**config.mk**
```make
export PLATFORM = asap7
export DESIGN_NAME = cache_mem_ctrl
export DESIGN_NICKNAME = d
export VERILOG_FILES = /design/src/rtl/cache_mem_ctrl.sv
export SDC_FILE = /design/constraint.sdc
export NUM_CORES = 1
export LEC_CHECK = 0
export ABC_AREA = 0
export BUFFER_PORTS_ARGS = -buffer_cell BUFx2_ASAP7_75t_R
export CORE_ASPECT_RATIO = 0.9
export CORE_MARGIN = 1
export CORE_UTILIZATION = 35
export CORNER = TC
export CTS_CLUSTER_SIZE = 28
export DETAILED_ROUTE_END_ITERATION = 7
export GPL_TIMING_DRIVEN = 1
export PLACE_DENSITY = 0.64
export SYNTH_ARGS = -nofsm -noshare
export SYNTH_HDL_FRONTEND = slang
export SYNTH_SLANG_ARGS = --single-unit
```
**constraint.sdc**
```tcl
# times in ps, capacitances in fF
create_clock -name clk -period 310 [get_ports clk]
set_clock_uncertainty 15 [all_clocks]
set_input_delay 46.5 -clock clk [delete_from_list [all_inputs] [get_ports clk]]
set_output_delay 46.5 -clock clk [all_outputs]
set_load 10 [all_outputs]
```
**src/rtl/cache_mem_ctrl.sv**
```systemverilog
// Memory-side stage behind sa_cache: buffers eviction writebacks in a small FIFO and
// serialises writebacks and line fills onto one req/ack memory port, writebacks first.
module cache_mem_ctrl #(
  parameter int WB_DEPTH = 2,
  parameter int TIMEOUT  = 64
) (
  input  logic        clk,
  input  logic        rst,
  input  logic        i_miss,
  input  logic [31:0] i_miss_addr,
  input  logic        i_evict,
  input  logic [31:0] i_evict_addr,
  input  logic [31:0] i_evict_data,
  output logic [31:0] o_memory_line,
  output logic        o_memory_response,
  output logic        o_mem_req,
  output logic        o_mem_we,
  output logic [31:0] o_mem_addr,
  output logic [31:0] o_mem_wdata,
  input  logic        i_mem_ack,
  input  logic [31:0] i_mem_rdata,
  output logic        o_wb_full,
  output logic        o_err
);

  localparam int PW = (WB_DEPTH > 1) ? $clog2(WB_DEPTH) : 1;
  localparam int CW = PW + 1;
  localparam int TW = $clog2(TIMEOUT + 1);
  localparam logic [CW-1:0] FULL_CNT = CW'(WB_DEPTH);
  localparam logic [TW-1:0] TO_LAST  = TW'(TIMEOUT - 1);

  typedef enum logic [2:0] {IDLE, WB_REQ, RD_REQ, RESP, GAP} state_e;

  // Memory handshake: o_mem_req/o_mem_we/o_mem_addr/o_mem_wdata are valid while o_mem_req
  // is high and stay stable until i_mem_ack is sampled high; acks while o_mem_req is low are ignored.
  logic [25:0]   fifo_line [WB_DEPTH];
  logic [31:0]   fifo_data [WB_DEPTH];

  state_e        state_q, state_d;
  logic [PW-1:0] wr_ptr_q, wr_ptr_d, rd_ptr_q, rd_ptr_d;
  logic [CW-1:0] count_q, count_d;
  logic          pending_q, pending_d;
  logic [25:0]   miss_line_q, miss_line_d;
  logic [TW-1:0] tmo_q, tmo_d;
  logic          req_q, req_d;
  logic          we_q, we_d;
  logic [31:0]   addr_q, addr_d;
  logic [31:0]   wdata_q, wdata_d;
  logic [31:0]   line_q, line_d;
  logic          resp_q, resp_d;
  logic          err_q, err_d;
  logic          push, pop;
  logic          unused_addr_bits;

  assign unused_addr_bits = ^{i_miss_addr[5:0], i_evict_addr[5:0]};

  always_comb begin
    state_d     = state_q;
    wr_ptr_d    = wr_ptr_q;
    rd_ptr_d    = rd_ptr_q;
    count_d     = count_q;
    pending_d   = pending_q;
    miss_line_d = miss_line_q;
    tmo_d       = tmo_q;
    req_d       = req_q;
    we_d        = we_q;
    addr_d      = addr_q;
    wdata_d     = wdata_q;
    line_d      = line_q;
    resp_d      = 1'b0;
    err_d       = err_q;
    pop         = 1'b0;
    push        = i_evict && (count_q != FULL_CNT);

    if (i_evict && !push) err_d = 1'b1;

    // The cache holds i_miss until it has seen the response, so the clear wins over a recapture.
    if (resp_q) begin
      pending_d = 1'b0;
    end else if (i_miss && !pending_q) begin
      pending_d   = 1'b1;
      miss_line_d = i_miss_addr[31:6];
    end

    case (state_q)
      IDLE: begin
        if (count_q != '0)  state_d = WB_REQ;
        else if (pending_q) state_d = RD_REQ;
      end
      WB_REQ, RD_REQ: begin
        if (!req_q) begin
          req_d = 1'b1;
          if (state_q == WB_REQ) begin
            we_d    = 1'b1;
            addr_d  = {fifo_line[rd_ptr_q], 6'd0};
            wdata_d = fifo_data[rd_ptr_q];
          end else begin
            we_d    = 1'b0;
            addr_d  = {miss_line_q, 6'd0};
            wdata_d = '0;
          end
        end else if (i_mem_ack) begin
          req_d   = 1'b0;
          we_d    = 1'b0;
          addr_d  = '0;
          wdata_d = '0;
          tmo_d   = '0;
          if (state_q == WB_REQ) begin
            pop     = 1'b1;
            state_d = GAP;
          end else begin
            line_d  = i_mem_rdata;
            state_d = RESP;
          end
        end else if (tmo_q == TO_LAST) begin
          // Give up on this attempt; IDLE reissues from the unchanged FIFO/pending state.
          err_d   = 1'b1;
          req_d   = 1'b0;
          we_d    = 1'b0;
          addr_d  = '0;
          wdata_d = '0;
          tmo_d   = '0;
          state_d = GAP;
        end else begin
          tmo_d = tmo_q + TW'(1);
        end
      end
      RESP: begin
        resp_d  = 1'b1;
        state_d = GAP;
      end
      GAP:     state_d = IDLE;
      default: state_d = IDLE;
    endcase

    if (push) wr_ptr_d = wr_ptr_q + PW'(1);
    if (pop)  rd_ptr_d = rd_ptr_q + PW'(1);
    case ({push, pop})
      2'b10:   count_d = count_q + CW'(1);
      2'b01:   count_d = count_q - CW'(1);
      default: count_d = count_q;
    endcase
  end

  always_ff @(posedge clk) begin
    if (!rst) begin
      state_q     <= IDLE;
      wr_ptr_q    <= '0;
      rd_ptr_q    <= '0;
      count_q     <= '0;
      pending_q   <= 1'b0;
      miss_line_q <= '0;
      tmo_q       <= '0;
      req_q       <= 1'b0;
      we_q        <= 1'b0;
      addr_q      <= '0;
      wdata_q     <= '0;
      line_q      <= '0;
      resp_q      <= 1'b0;
      err_q       <= 1'b0;
    end else begin
      state_q     <= state_d;
      wr_ptr_q    <= wr_ptr_d;
      rd_ptr_q    <= rd_ptr_d;
      count_q     <= count_d;
      pending_q   <= pending_d;
      miss_line_q <= miss_line_d;
      tmo_q       <= tmo_d;
      req_q       <= req_d;
      we_q        <= we_d;
      addr_q      <= addr_d;
      wdata_q     <= wdata_d;
      line_q      <= line_d;
      resp_q      <= resp_d;
      err_q       <= err_d;
    end
  end

  always_ff @(posedge clk) begin
    if (rst && push) begin
      fifo_line[wr_ptr_q] <= i_evict_addr[31:6];
      fifo_data[wr_ptr_q] <= i_evict_data;
    end
  end

  assign o_memory_line     = line_q;
  assign o_memory_response = resp_q;
  assign o_mem_req         = req_q;
  assign o_mem_we          = we_q;
  assign o_mem_addr        = addr_q;
  assign o_mem_wdata       = wdata_q;
  assign o_wb_full         = (count_q == FULL_CNT);
  assign o_err             = err_q;

endmodule

```
==> key figures, run 1 <==
Setup path
  – Crit Reg-Reg Startpoint: tmo_q[4]
  – CP top delay family: simple AND/OR/NAND/NOR gates
  – CP max FO: 26
  – Critical-path cell list: OR4x1, OR3x1, AO21x1, BUFx4f, AND3x1, AO21x1
  – CP most frequent cell: AO21x1
  – R2r setup slk: 8 ps
  – Worst R2R Path Depth: 6
  – Crit-path max cell delay: 62 ps
  – WP data required: 370 ps
  – Worst Path Class, Setup: reg2reg
  – WP buf/inv: 1
  – CP startpoint: tmo_q[4]
  – CP max-delay cell: DFFHQNx1
  – Worst setup SP type: flip-flop
  – Critical path endpoint category: flip-flop
  – Data arrival, critical path: 362 ps
  – Critical R2R Capture: o_mem_addr[15]

Route
  – Final Routed Wirelength: 3.38 mm
  – Via Count: 11400
  – M3 WL post-DR: 1.67 mm
  – WL per Instance: 1.90 um
  – Drt pass-1 iters: 4
  – DRT antenna net count: 0
  – Post-DR vias/cell: 6.39
  – Length of routed wiring on M2: 1.32 mm
  – Drt first-iter violations: 228
  – DR WL M4: 217 um
  – DRC: 0

Power and ir drop
  – Pwr dens: 17700 nW/um2
  – Total power: 0.00352 W
  – Static leakage power: 181 nW
  – Peak VDD IR: 7.66 mV

Placed design
  – Worst slack, placed: 5.00 ps
  – Post-DP HPWL: 2.14 mm
  – Cell Area, Placed: 168 um2
  – RD Place Congestion: 0.531
  – Port buffer count: 215

Logic synthesis
  – Top post-synthesis cells by area: DFFHQNx1, AO21x1, NOR2x1
  – Synth Cell Area: 152 um2
  – Yosys top cell area share: 0.484
  – Cell variety after synth: 32
  – Synth Instances: 1132
  – Synth area leader: DFFHQNx1
  – Sequential element share of the synthesized area: 0.484
  – Mean Syn Cell Area: 0.134 um2
  – Synth async-reset ratio: 0
  – Synth Warn #: 1
  – Synthesis-stage register bit count: 252
  – Top FF cell, synth: DFFHQNx1

Finish
  – Final instance area: 198 um2
  – Diodes inserted: 0
  – Filler Cell Count: 2020
  – Area Overhead vs Synth: 30.7%
  – Fraction of layout cells with a size suffix above 1: 0.470
  – Final core occ: 0.466
  – Register Area: 73.5 um2
  – Area of the multi-input gates: 65.8 um2
  – Nets: 1762

Timing
  – RSZ-0062 raised after global routing: no
  – Final Critical Period: 302 ps
  – Final hold violation count: 0
  – Worst setup margin: 8.28 ps
  – Max frequency: 3310 MHz
  – Slew margin rel.: 0.546
  – Setup TNS: 0 ps
  – Final Cycle Share: 0.973
  – Setup violators final: 0
  – Worst-Margin Slew: 145 ps
  – Fin. max-slew vios: 0

GRT
  – Vias in the first global route: 10900
  – Overall Global Routing Usage: 0.0759
  – Largest net degree at the start of global routing: 89
  – First-pass GRT wire length: 5.27 mm
  – Gr ovfl total: 0

Worst hold path
  – HP Class: in2reg
  – Hold depth: 4
  – Hold EP: fifo_line[0][24]
  – Min-delay src: i_evict_addr[30]

Clock network
  – TritonCTS buffer count: 16
  – CTS Sinks: 252
  – CTS root buf: BUFx8
  – Worst skew pair latency: 85 ps
  – Reg clk slew, reported paths: 17 ps
  – Clock Path Buffers: 3
  – CTS tree: built
  – H-tree depth: 1

Floorplan
  – Die width: 24.0 um
  – Starting density of the core: 0.356
  – Io pins: 234
  – Chip Height: 21.8 um
  – Std-Cell Core Area: 426 um2
  – Die Area: 521 um2
  – # rows: 72

Run status
  – Outcome: finished, final reports clean

Job
  – MaxCap Viol Count: 0
-- layout make-up --
cell class,instances,area share
sequential,252,0.370
multi-input combinational,679,0.331
timing repair buffer,567,0.220
clock buffer,21,0.0272
inverter,107,0.0238
tap,144,0.0212
clock inverter,7,0.00492
tie,6,0.00132
-- registers in the layout (all words and copies together), names as in the netlist, 2 cells and up, named ones only --
register / cells
fifo_line: 52
tmo_q: 7
o_memory_line: 32
fifo_data: 64
o_mem_wdata: 32
state_q: 3
count_q: 2
miss_line_q: 26
o_mem_addr: 26
-- where the power goes --
| group | leakage [nW] | switching, W | internal (W) |
|---|---|---|---|
| Sequential | 56.8 | 0.000150 | 0.00137 |
| Combinational | 115 | 0.000685 | 0.000581 |
| Clock | 9.22 | 0.000362 | 0.000376 |
-- per-layer routing --
layer  global-route usage  part of all wire  up-vias
M1                      -                 -     4713
M2                  0.165              0.39     6013
M6                      0                 0        0
M5                 0.0243             0.053        0
M4                 0.0196             0.064      173
M7                      0                 0        -
M3                  0.159              0.49      496
-- per-stage QoR --
stage | cells | hold WS [ps]
global route | 1783 | 0.0712
CTS | 1755 | -24.9
floorplan | 1137 | 35.5
global placement | 1433 | 37.1
finish | 1783 | 4.63
detailed placement | 1433 | 37.1
-- placed cells by master, fill, tap and decap left out, types with 3 or more instances in the layout --
cell,netlist,final
AND2x2,43,43
AND3x1,36,34
AO21x1,179,179
AOI21x1,3,3
BUFx16f,0,14
BUFx2,67,539
BUFx24,0,3
BUFx3,18,16
BUFx4f,1,3
BUFx6f,4,8
BUFx8,0,3
DFFHQNx1,252,251
INVx1,106,104
INVx2,1,3
INVx5,0,3
NAND2x1,92,92
NOR2x1,122,121
OA211x2,86,86
OA21x2,7,7
OAI21x1,27,27
OAI22x1,32,32
OR2x2,25,25
OR3x1,7,7
OR4x1,4,4
TIELOx1,1,6
XOR2x2,3,3
-- timing repair --
| action | 4_1_cts | 5_1_grt |
|---|---|---|
| hold endpoints to repair | 184 | 23 |
| hold buffers | 294 | 28 |
| setup endpoints to repair | 0 | 32 |
| resized for setup | 0 | 6 |
| setup buffers | 0 | 0 |
-- worst max path at each step --
| stage | slack [ps] | depth (start not counted) | to |
|---|---|---|---|
| 2_1_floorplan | 13 | 8 | o_memory_line[10] |
| 3_3_place_gp | 7 | 6 | o_mem_addr[9] |
| 3_5_place_dp | 5 | 6 | o_mem_addr[30] |
| 4_1_cts | 2 | 6 | o_mem_addr[30] |
| 5_1_grt | 0.9 | 6 | o_mem_addr[30] |
| 6_report | 8 | 6 | o_mem_addr[15] |
-- worst register-to-register path: stages (launching register included) --
cell and delay, ps:
DFFHQNx1 62, OR4x1 46, OR3x1 40, AO21x1 35, BUFx4f 39, AND3x1 33, AO21x1 22
-- synthesized netlist by cell type (7+ instances only) --
master      n
AO21x1    179
AND3x1     36
DFFHQNx1  252
OR2x2      25
OA211x2    86
BUFx2      67
NAND2x1    92
OAI22x1    32
NOR2x1    122
AND2x2     43
INVx1     106
OA21x2      7
BUFx3      18
OAI21x1    27
OR3x1       7
-- cells by family after synthesis --
| kind of cell | share of synthesized area |
|---|---|
| AO/OA/AOI/OAI | 0.231 |
| flip-flops | 0.484 |
| AND/OR/NAND/NOR | 0.195 |
| other | 0.000288 |
| XOR/XNOR | 0.00643 |
| buffers and inverters | 0.0833 |
Note: power is estimated with default switching activity, not from simulation.
==> run 2: changes to the inputs <==
- MAX_ROUTING_LAYER: unset -> M5
==> run 2 against run 1 <==
  * Critical path depth stayed put
  * Count of clock-buffer cells in the layout is 2 higher
  * Utilization is 0.12 points lower
  * Die area stayed put
  * Register-to-register slack hardly changed
  * Sequential power hardly changed
  * Critical path type unchanged
  * Critical endpoint is now o_mem_addr[25]
==> key figures, run 2 (same netlist as run 1, synthesis figures left out) <==
Clock network
  – Clock Path Buffers: 3 (unchanged)
  – TritonCTS buffer count: 16 (unchanged)
  – CTS tree: built
  – Reg clk slew, reported paths: 18 ps (about the same)
  – H-tree depth: 1 (unchanged)
  – CTS root buf: BUFx8
  – CTS Sinks: 252 (unchanged)
  – Worst skew pair latency: 85 ps (about the same)
  – Setup bufs post-CTS: 0 (unchanged)

Worst hold path
  – HP Class: in2reg

Placed design
  – Port buffer count: 215 (unchanged)
  – Post-DP HPWL: 2.19 mm (+2.2%)
  – RD Place Congestion: 0.548 (+3.1%)

Timing
  – Fin. max-slew vios: 0 (unchanged)
  – Setup violators final: 0 (unchanged)
  – Setup TNS: 0 ps (unchanged)
  – Final Critical Period: 302 ps (+0.438 ps)
  – RSZ-0062 raised after global routing: no
  – Worst-Margin Slew: 125 ps (-20.6 ps)
  – Max frequency: 3310 MHz (-0.14%)
  – Slew margin rel.: 0.610 (+0.0644)
  – Final hold violation count: 0 (unchanged)
  – Final Cycle Share: 0.975 (+0.00141)

Finish
  – Largest register FFs: 64 (unchanged)
  – Final core occ: 0.464 (-0.00123)
  – Diodes inserted: 0 (unchanged)
  – Fraction of layout cells with a size suffix above 1: 0.465 (-0.00448)
  – Top flop regs: fifo_data (64), fifo_line (52)
  – Largest register by flop count: fifo_data
  – Area Overhead vs Synth: 30.3%
  – Nets: 1752 (-0.57%)
  – Commonest non-fill, non-tap cell in the layout: BUFx2
  – Commonest cells after routing, fill and taps aside: BUFx2, DFFHQNx1, AO21x1, NOR2x1, INVx1

Route
  – DRT antenna net count: 0 (unchanged)
  – Final Routed Wirelength: 3.37 mm (-0.44%)
  – Drt first-iter violations: 198 (-13%)
  – Length of routed wiring on M2: 1.33 mm (+1.2%)
  – DR WL M4: 211 um (-2.8%)
  – DRC: 0 (unchanged)
  – Post-DR vias/cell: 6.38 (-0.20%)
  – Drt pass-1 iters: 4 (unchanged)
  – Highest Signal Layer: M5
  – M3 WL post-DR: 1.64 mm (-1.4%)
  – WL per Instance: 1.90 um (+0.12%)
  – Via Count: 11300 (-0.76%)

Setup path
  – CP max FO: 18 (-31%)
  – Critical path endpoint category: flip-flop
  – Data arrival, critical path: 362 ps (about the same)
  – WP data required: 370 ps (about the same)
  – Worst Path Class, Setup: reg2reg
  – Worst setup SP type: flip-flop

GRT
  – Vias in the first global route: 11100 (+2.3%)
  – Largest net degree at the start of global routing: 69 (-22%)
  – Overall Global Routing Usage: 0.100 (+0.0243)
  – First-pass GRT wire length: 5.37 mm (+1.9%)
  – Gr ovfl total: 0 (unchanged)

Job
  – MaxCap Viol Count: 0 (unchanged)

Floorplan
  – Io pins: 234 (unchanged)
  – # rows: 72 (unchanged)
  – Chip Height: 21.8 um (unchanged)
  – Die width: 24.0 um (unchanged)
  – Std-Cell Core Area: 426 um2 (unchanged)
  – Die Area: 521 um2 (unchanged)
  – Starting density of the core: 0.356 (unchanged)

Power and ir drop
  – Pwr dens: 17900 nW/um2 (+0.63%)
  – Static leakage power: 181 nW (about the same)
  – Peak VDD IR: 9.70 mV (+27%)

Run status
  – Outcome: finished, final reports clean
[run 2: critical path, stage by stage, from the launching register on]
cell and delay (ps):
DFFHQNx1 62, OR4x1 45, OR3x1 40, AO21x1 37
BUFx3 39, AND3x1 27, AO21x1 22
[run 2: final timing paths]
check             startpoint               to  slack (ps)  cells past startpoint
max                 tmo_q[4]   o_mem_addr[25]           8                      6
min          i_evict_data[6]  fifo_data[0][6]           3                      4
max reg2reg         tmo_q[4]   o_mem_addr[25]           8                      6
min reg2reg  o_mem_wdata[16]  o_mem_wdata[16]          37                      1
[run 2: area by class of cell]
type	instances	area, um2
Inverter	107	4.72
Timing Repair Buffer	557	42.8
Tie cell	6	0.262
Clock inverter	5	0.744
Clock buffer	23	5.95
Sequential cell	252	73.5
Multi-Input combinational cell	679	65.7
Fill cell	2051	228
Tap cell	144	4.20
[run 2: power breakdown]
group / switching (W) / total [W] / internal [W]
clock: 0.000358 / 0.000770 / 0.000413
sequential: 0.000151 / 0.00152 / 0.00137
combinational: 0.000678 / 0.00125 / 0.000567
[run 2: stage by stage]
stage | hold slack (ps) | total power, W | setup slack (ps) | instance area (um2) | cells
after floorplan | 35.5 | 0.00253 | 13.0 | 152 | 1137
after global routing | 0.0887 | 0.00365 | 0.380 | 198 | 1773
after CTS | -22.0 | 0.00355 | 9.24 | 197 | 1758
after detailed placement | 37.3 | 0.00270 | 18.0 | 169 | 1436
final | 3.34 | 0.00353 | 7.84 | 198 | 1773
after global placement | 37.1 | 0.00269 | 21.1 | 169 | 1436
[run 2: metal layers]
layer	vias to the layer above	global-route usage
M5	0	0.0240
M3	503	0.159
M1	4693	-
M6	0	-
M2	5941	0.172
M7	-	-
M4	171	0.0200
[run 2: what timing repair did]
| item | in CTS | in global routing |
|---|---|---|
| gates resized for setup | 0 | 4 |
| hold buffers | 294 | 15 |
| setup endpoints to repair | 0 | 10 |
| hold endpoints to repair | 182 | 19 |
==> run 3: changes to the inputs <==
- BUFFER_PORTS_ARGS: -buffer_cell BUFx2_ASAP7_75t_R -> unset
- DONT_BUFFER_PORTS: unset -> 1
- PLACE_DENSITY: 0.64 -> 0.59
==> run 3 against run 2 <==
  * First-iteration DRC count down 16%
  * Global-route usage decreased by 0.47 points
  * Non-clock buffer count down 101
  * Critical endpoint is now o_mem_wdata[7]
  * Largest cell class unchanged
  * Largest power group unchanged
==> key figures, run 3 (same netlist as run 1, synthesis figures left out) <==
Route
  – WL per Instance: 2.07 um (+9.0%)
  – Drt pass-1 iters: 4 (unchanged)
  – DRT antenna net count: 0 (unchanged)
  – Drt first-iter violations: 166 (-16%)
  – Via Count: 11100 (-2.0%)
  – Final Routed Wirelength: 3.46 mm (+2.8%)
  – Post-DR vias/cell: 6.63 (+3.9%)
  – DRC: 0 (unchanged)

Clock network
  – H-tree depth: 1 (unchanged)
  – CTS root buf: BUFx8
  – Reg clk slew, reported paths: 18 ps (about the same)
  – Worst skew pair latency: 85 ps (about the same)
  – CTS Sinks: 252 (unchanged)
  – Clock Path Buffers: 3 (unchanged)
  – CTS tree: built
  – TritonCTS buffer count: 16 (unchanged)

Finish
  – Largest register FFs: 64 (unchanged)
  – Nets: 1651 (-5.8%)
  – Fraction of layout cells with a size suffix above 1: 0.431 (-0.0347)
  – Final instance area: 190 um2 (-4.0%)
  – Top flop regs: fifo_data (64), fifo_line (52)
  – Area Overhead vs Synth: 25.2%
  – Commonest cells after routing, fill and taps aside: BUFx2, DFFHQNx1, AO21x1, NOR2x1, INVx1
  – Commonest non-fill, non-tap cell in the layout: BUFx2
  – Largest register by flop count: fifo_data
  – Diodes inserted: 0 (unchanged)

Timing
  – Setup violators final: 0 (unchanged)
  – Worst-Margin Slew: 122 ps (-2.39 ps)
  – Final Cycle Share: 0.977 (+0.00189)
  – Minimum hold slack: 3.14 ps (-0.192 ps)
  – Final hold violation count: 0 (unchanged)
  – Fin. max-slew vios: 0 (unchanged)
  – Final Critical Period: 303 ps (+0.586 ps)
  – Max frequency: 3300 MHz (-0.19%)
  – Slew margin rel.: 0.618 (+0.00748)

Placed design
  – Port buffer count: 0 (-100%)
  – Post-DP HPWL: 2.13 mm (-2.6%)
  – RD Place Congestion: 0.571 (+4.2%)
  – Cell Area, Placed: 153 um2 (-9.0%)

Setup path
  – CP max FO: 23 (+5)
  – Data arrival, critical path: 359 ps (-3 ps)
  – WP data required: 366 ps (-4 ps)
  – Critical path endpoint category: flip-flop
  – CP top delay family: simple AND/OR/NAND/NOR gates
  – Worst R2R Path Depth: 6 (unchanged)
  – CP max-delay cell: DFFHQNx1
  – Worst Path Class, Setup: reg2reg
  – Worst setup SP type: flip-flop
  – Crit-path max cell delay: 59 ps (-3 ps)
  – WP buf/inv: 1 (unchanged)
  – Critical-path cell list: OR4x1, OR3x1, AO21x1, NAND2x2, BUFx10, OAI22x1
  – Crit path depth: 6 (unchanged)

GRT
  – Gr ovfl total: 0 (unchanged)
  – Vias in the first global route: 9779 (-12%)
  – Overall Global Routing Usage: 0.0955 (-0.00474)
  – Largest net degree at the start of global routing: 101 (+46%)
  – First-pass GRT wire length: 5.04 mm (-6.1%)

Power and ir drop
  – Pwr dens: 18300 nW/um2 (+2.7%)
  – Static leakage power: 171 nW (-5.6%)
  – Peak VDD IR: 9.26 mV (-4.4%)

Worst hold path
  – HP Class: in2reg
  – Hold depth: 4 (unchanged)

Run status
  – Outcome: finished, final reports clean

Floorplan
  – Chip Height: 21.8 um (unchanged)
  – Die width: 24.0 um (unchanged)
  – Starting density of the core: 0.356 (unchanged)
  – Die Area: 521 um2 (unchanged)
  – # rows: 72 (unchanged)
  – Std-Cell Core Area: 426 um2 (unchanged)
  – Io pins: 234 (unchanged)

Job
  – MaxCap Viol Count: 0 (unchanged)
-- run 3: changes by cell type in the layout (fill, tap and decap cells not counted), moves of 2 or more --
cell	delta
BUFx3	+12
BUFx2	-116
BUFx6f	+4
INVx3	-2
BUFx4f	+5
BUFx24	-3
-- run 3: final cells by class --
cell class                      instances  area (um2)
Inverter                              107        4.72
Timing Repair Buffer                  456        35.2
Multi-Input combinational cell        679        65.7
Fill cell                            1959         236
Sequential cell                       252        73.5
Clock buffer                           28        6.39
Tap cell                              144        4.20
Tie cell                                6       0.262
-- run 3: repair_timing --
item	4_1_cts	5_1_grt
gates resized for setup	0	7
setup buffers	0	2
endpoints found under the hold margin	234	129
hold buffers	253	156
endpoints found under the setup margin	0	58
-- run 3: final timing paths --
kind	from	to	slack, ps
hold / removal	i_evict_data[25]	fifo_data[0][25]	3
setup reg to reg	tmo_q[5]	o_mem_wdata[7]	7
setup / recovery	tmo_q[5]	o_mem_wdata[7]	7
hold reg to reg	o_mem_wdata[10]	o_mem_wdata[10]	37
-- run 3: where the power goes --
part,switching (W),total [W],internal (W)
clock network,0.000341,0.000760,0.000419
logic,0.000673,0.00120,0.000531
registers,0.000153,0.00152,0.00137
total,0.00117,0.00348,0.00232
-- run 3: worst register-to-register path: stages (launching register included) --
cell      delay, ps
DFFHQNx1         59
OR4x1            45
OR3x1            41
AO21x1           37
NAND2x2          19
BUFx10           32
OAI22x1          40
-- run 3: metal layers --
layer  GRT usage  up-vias  wire length (um)
M5        0.0233        0               172
M7             -        -                 0
M1             -     4491                 -
M3         0.143      544              1660
M2         0.170     5884              1380
M4        0.0216      159               241
M6             -        0                 0
-- run 3: through the flow --
step	utilization	total power [W]	setup WS [ps]	cells	TNS, ps
6_report	0.446	0.00348	7.25	1672	0
4_1_cts	0.418	0.00345	0.423	1514	0
3_5_place_dp	0.360	0.00261	6.28	1233	0
5_1_grt	0.446	0.00359	-10.5	1672	-22.8
3_3_place_gp	0.360	0.00261	6.85	1233	0
2_1_floorplan	-	0.00253	13.0	1137	0
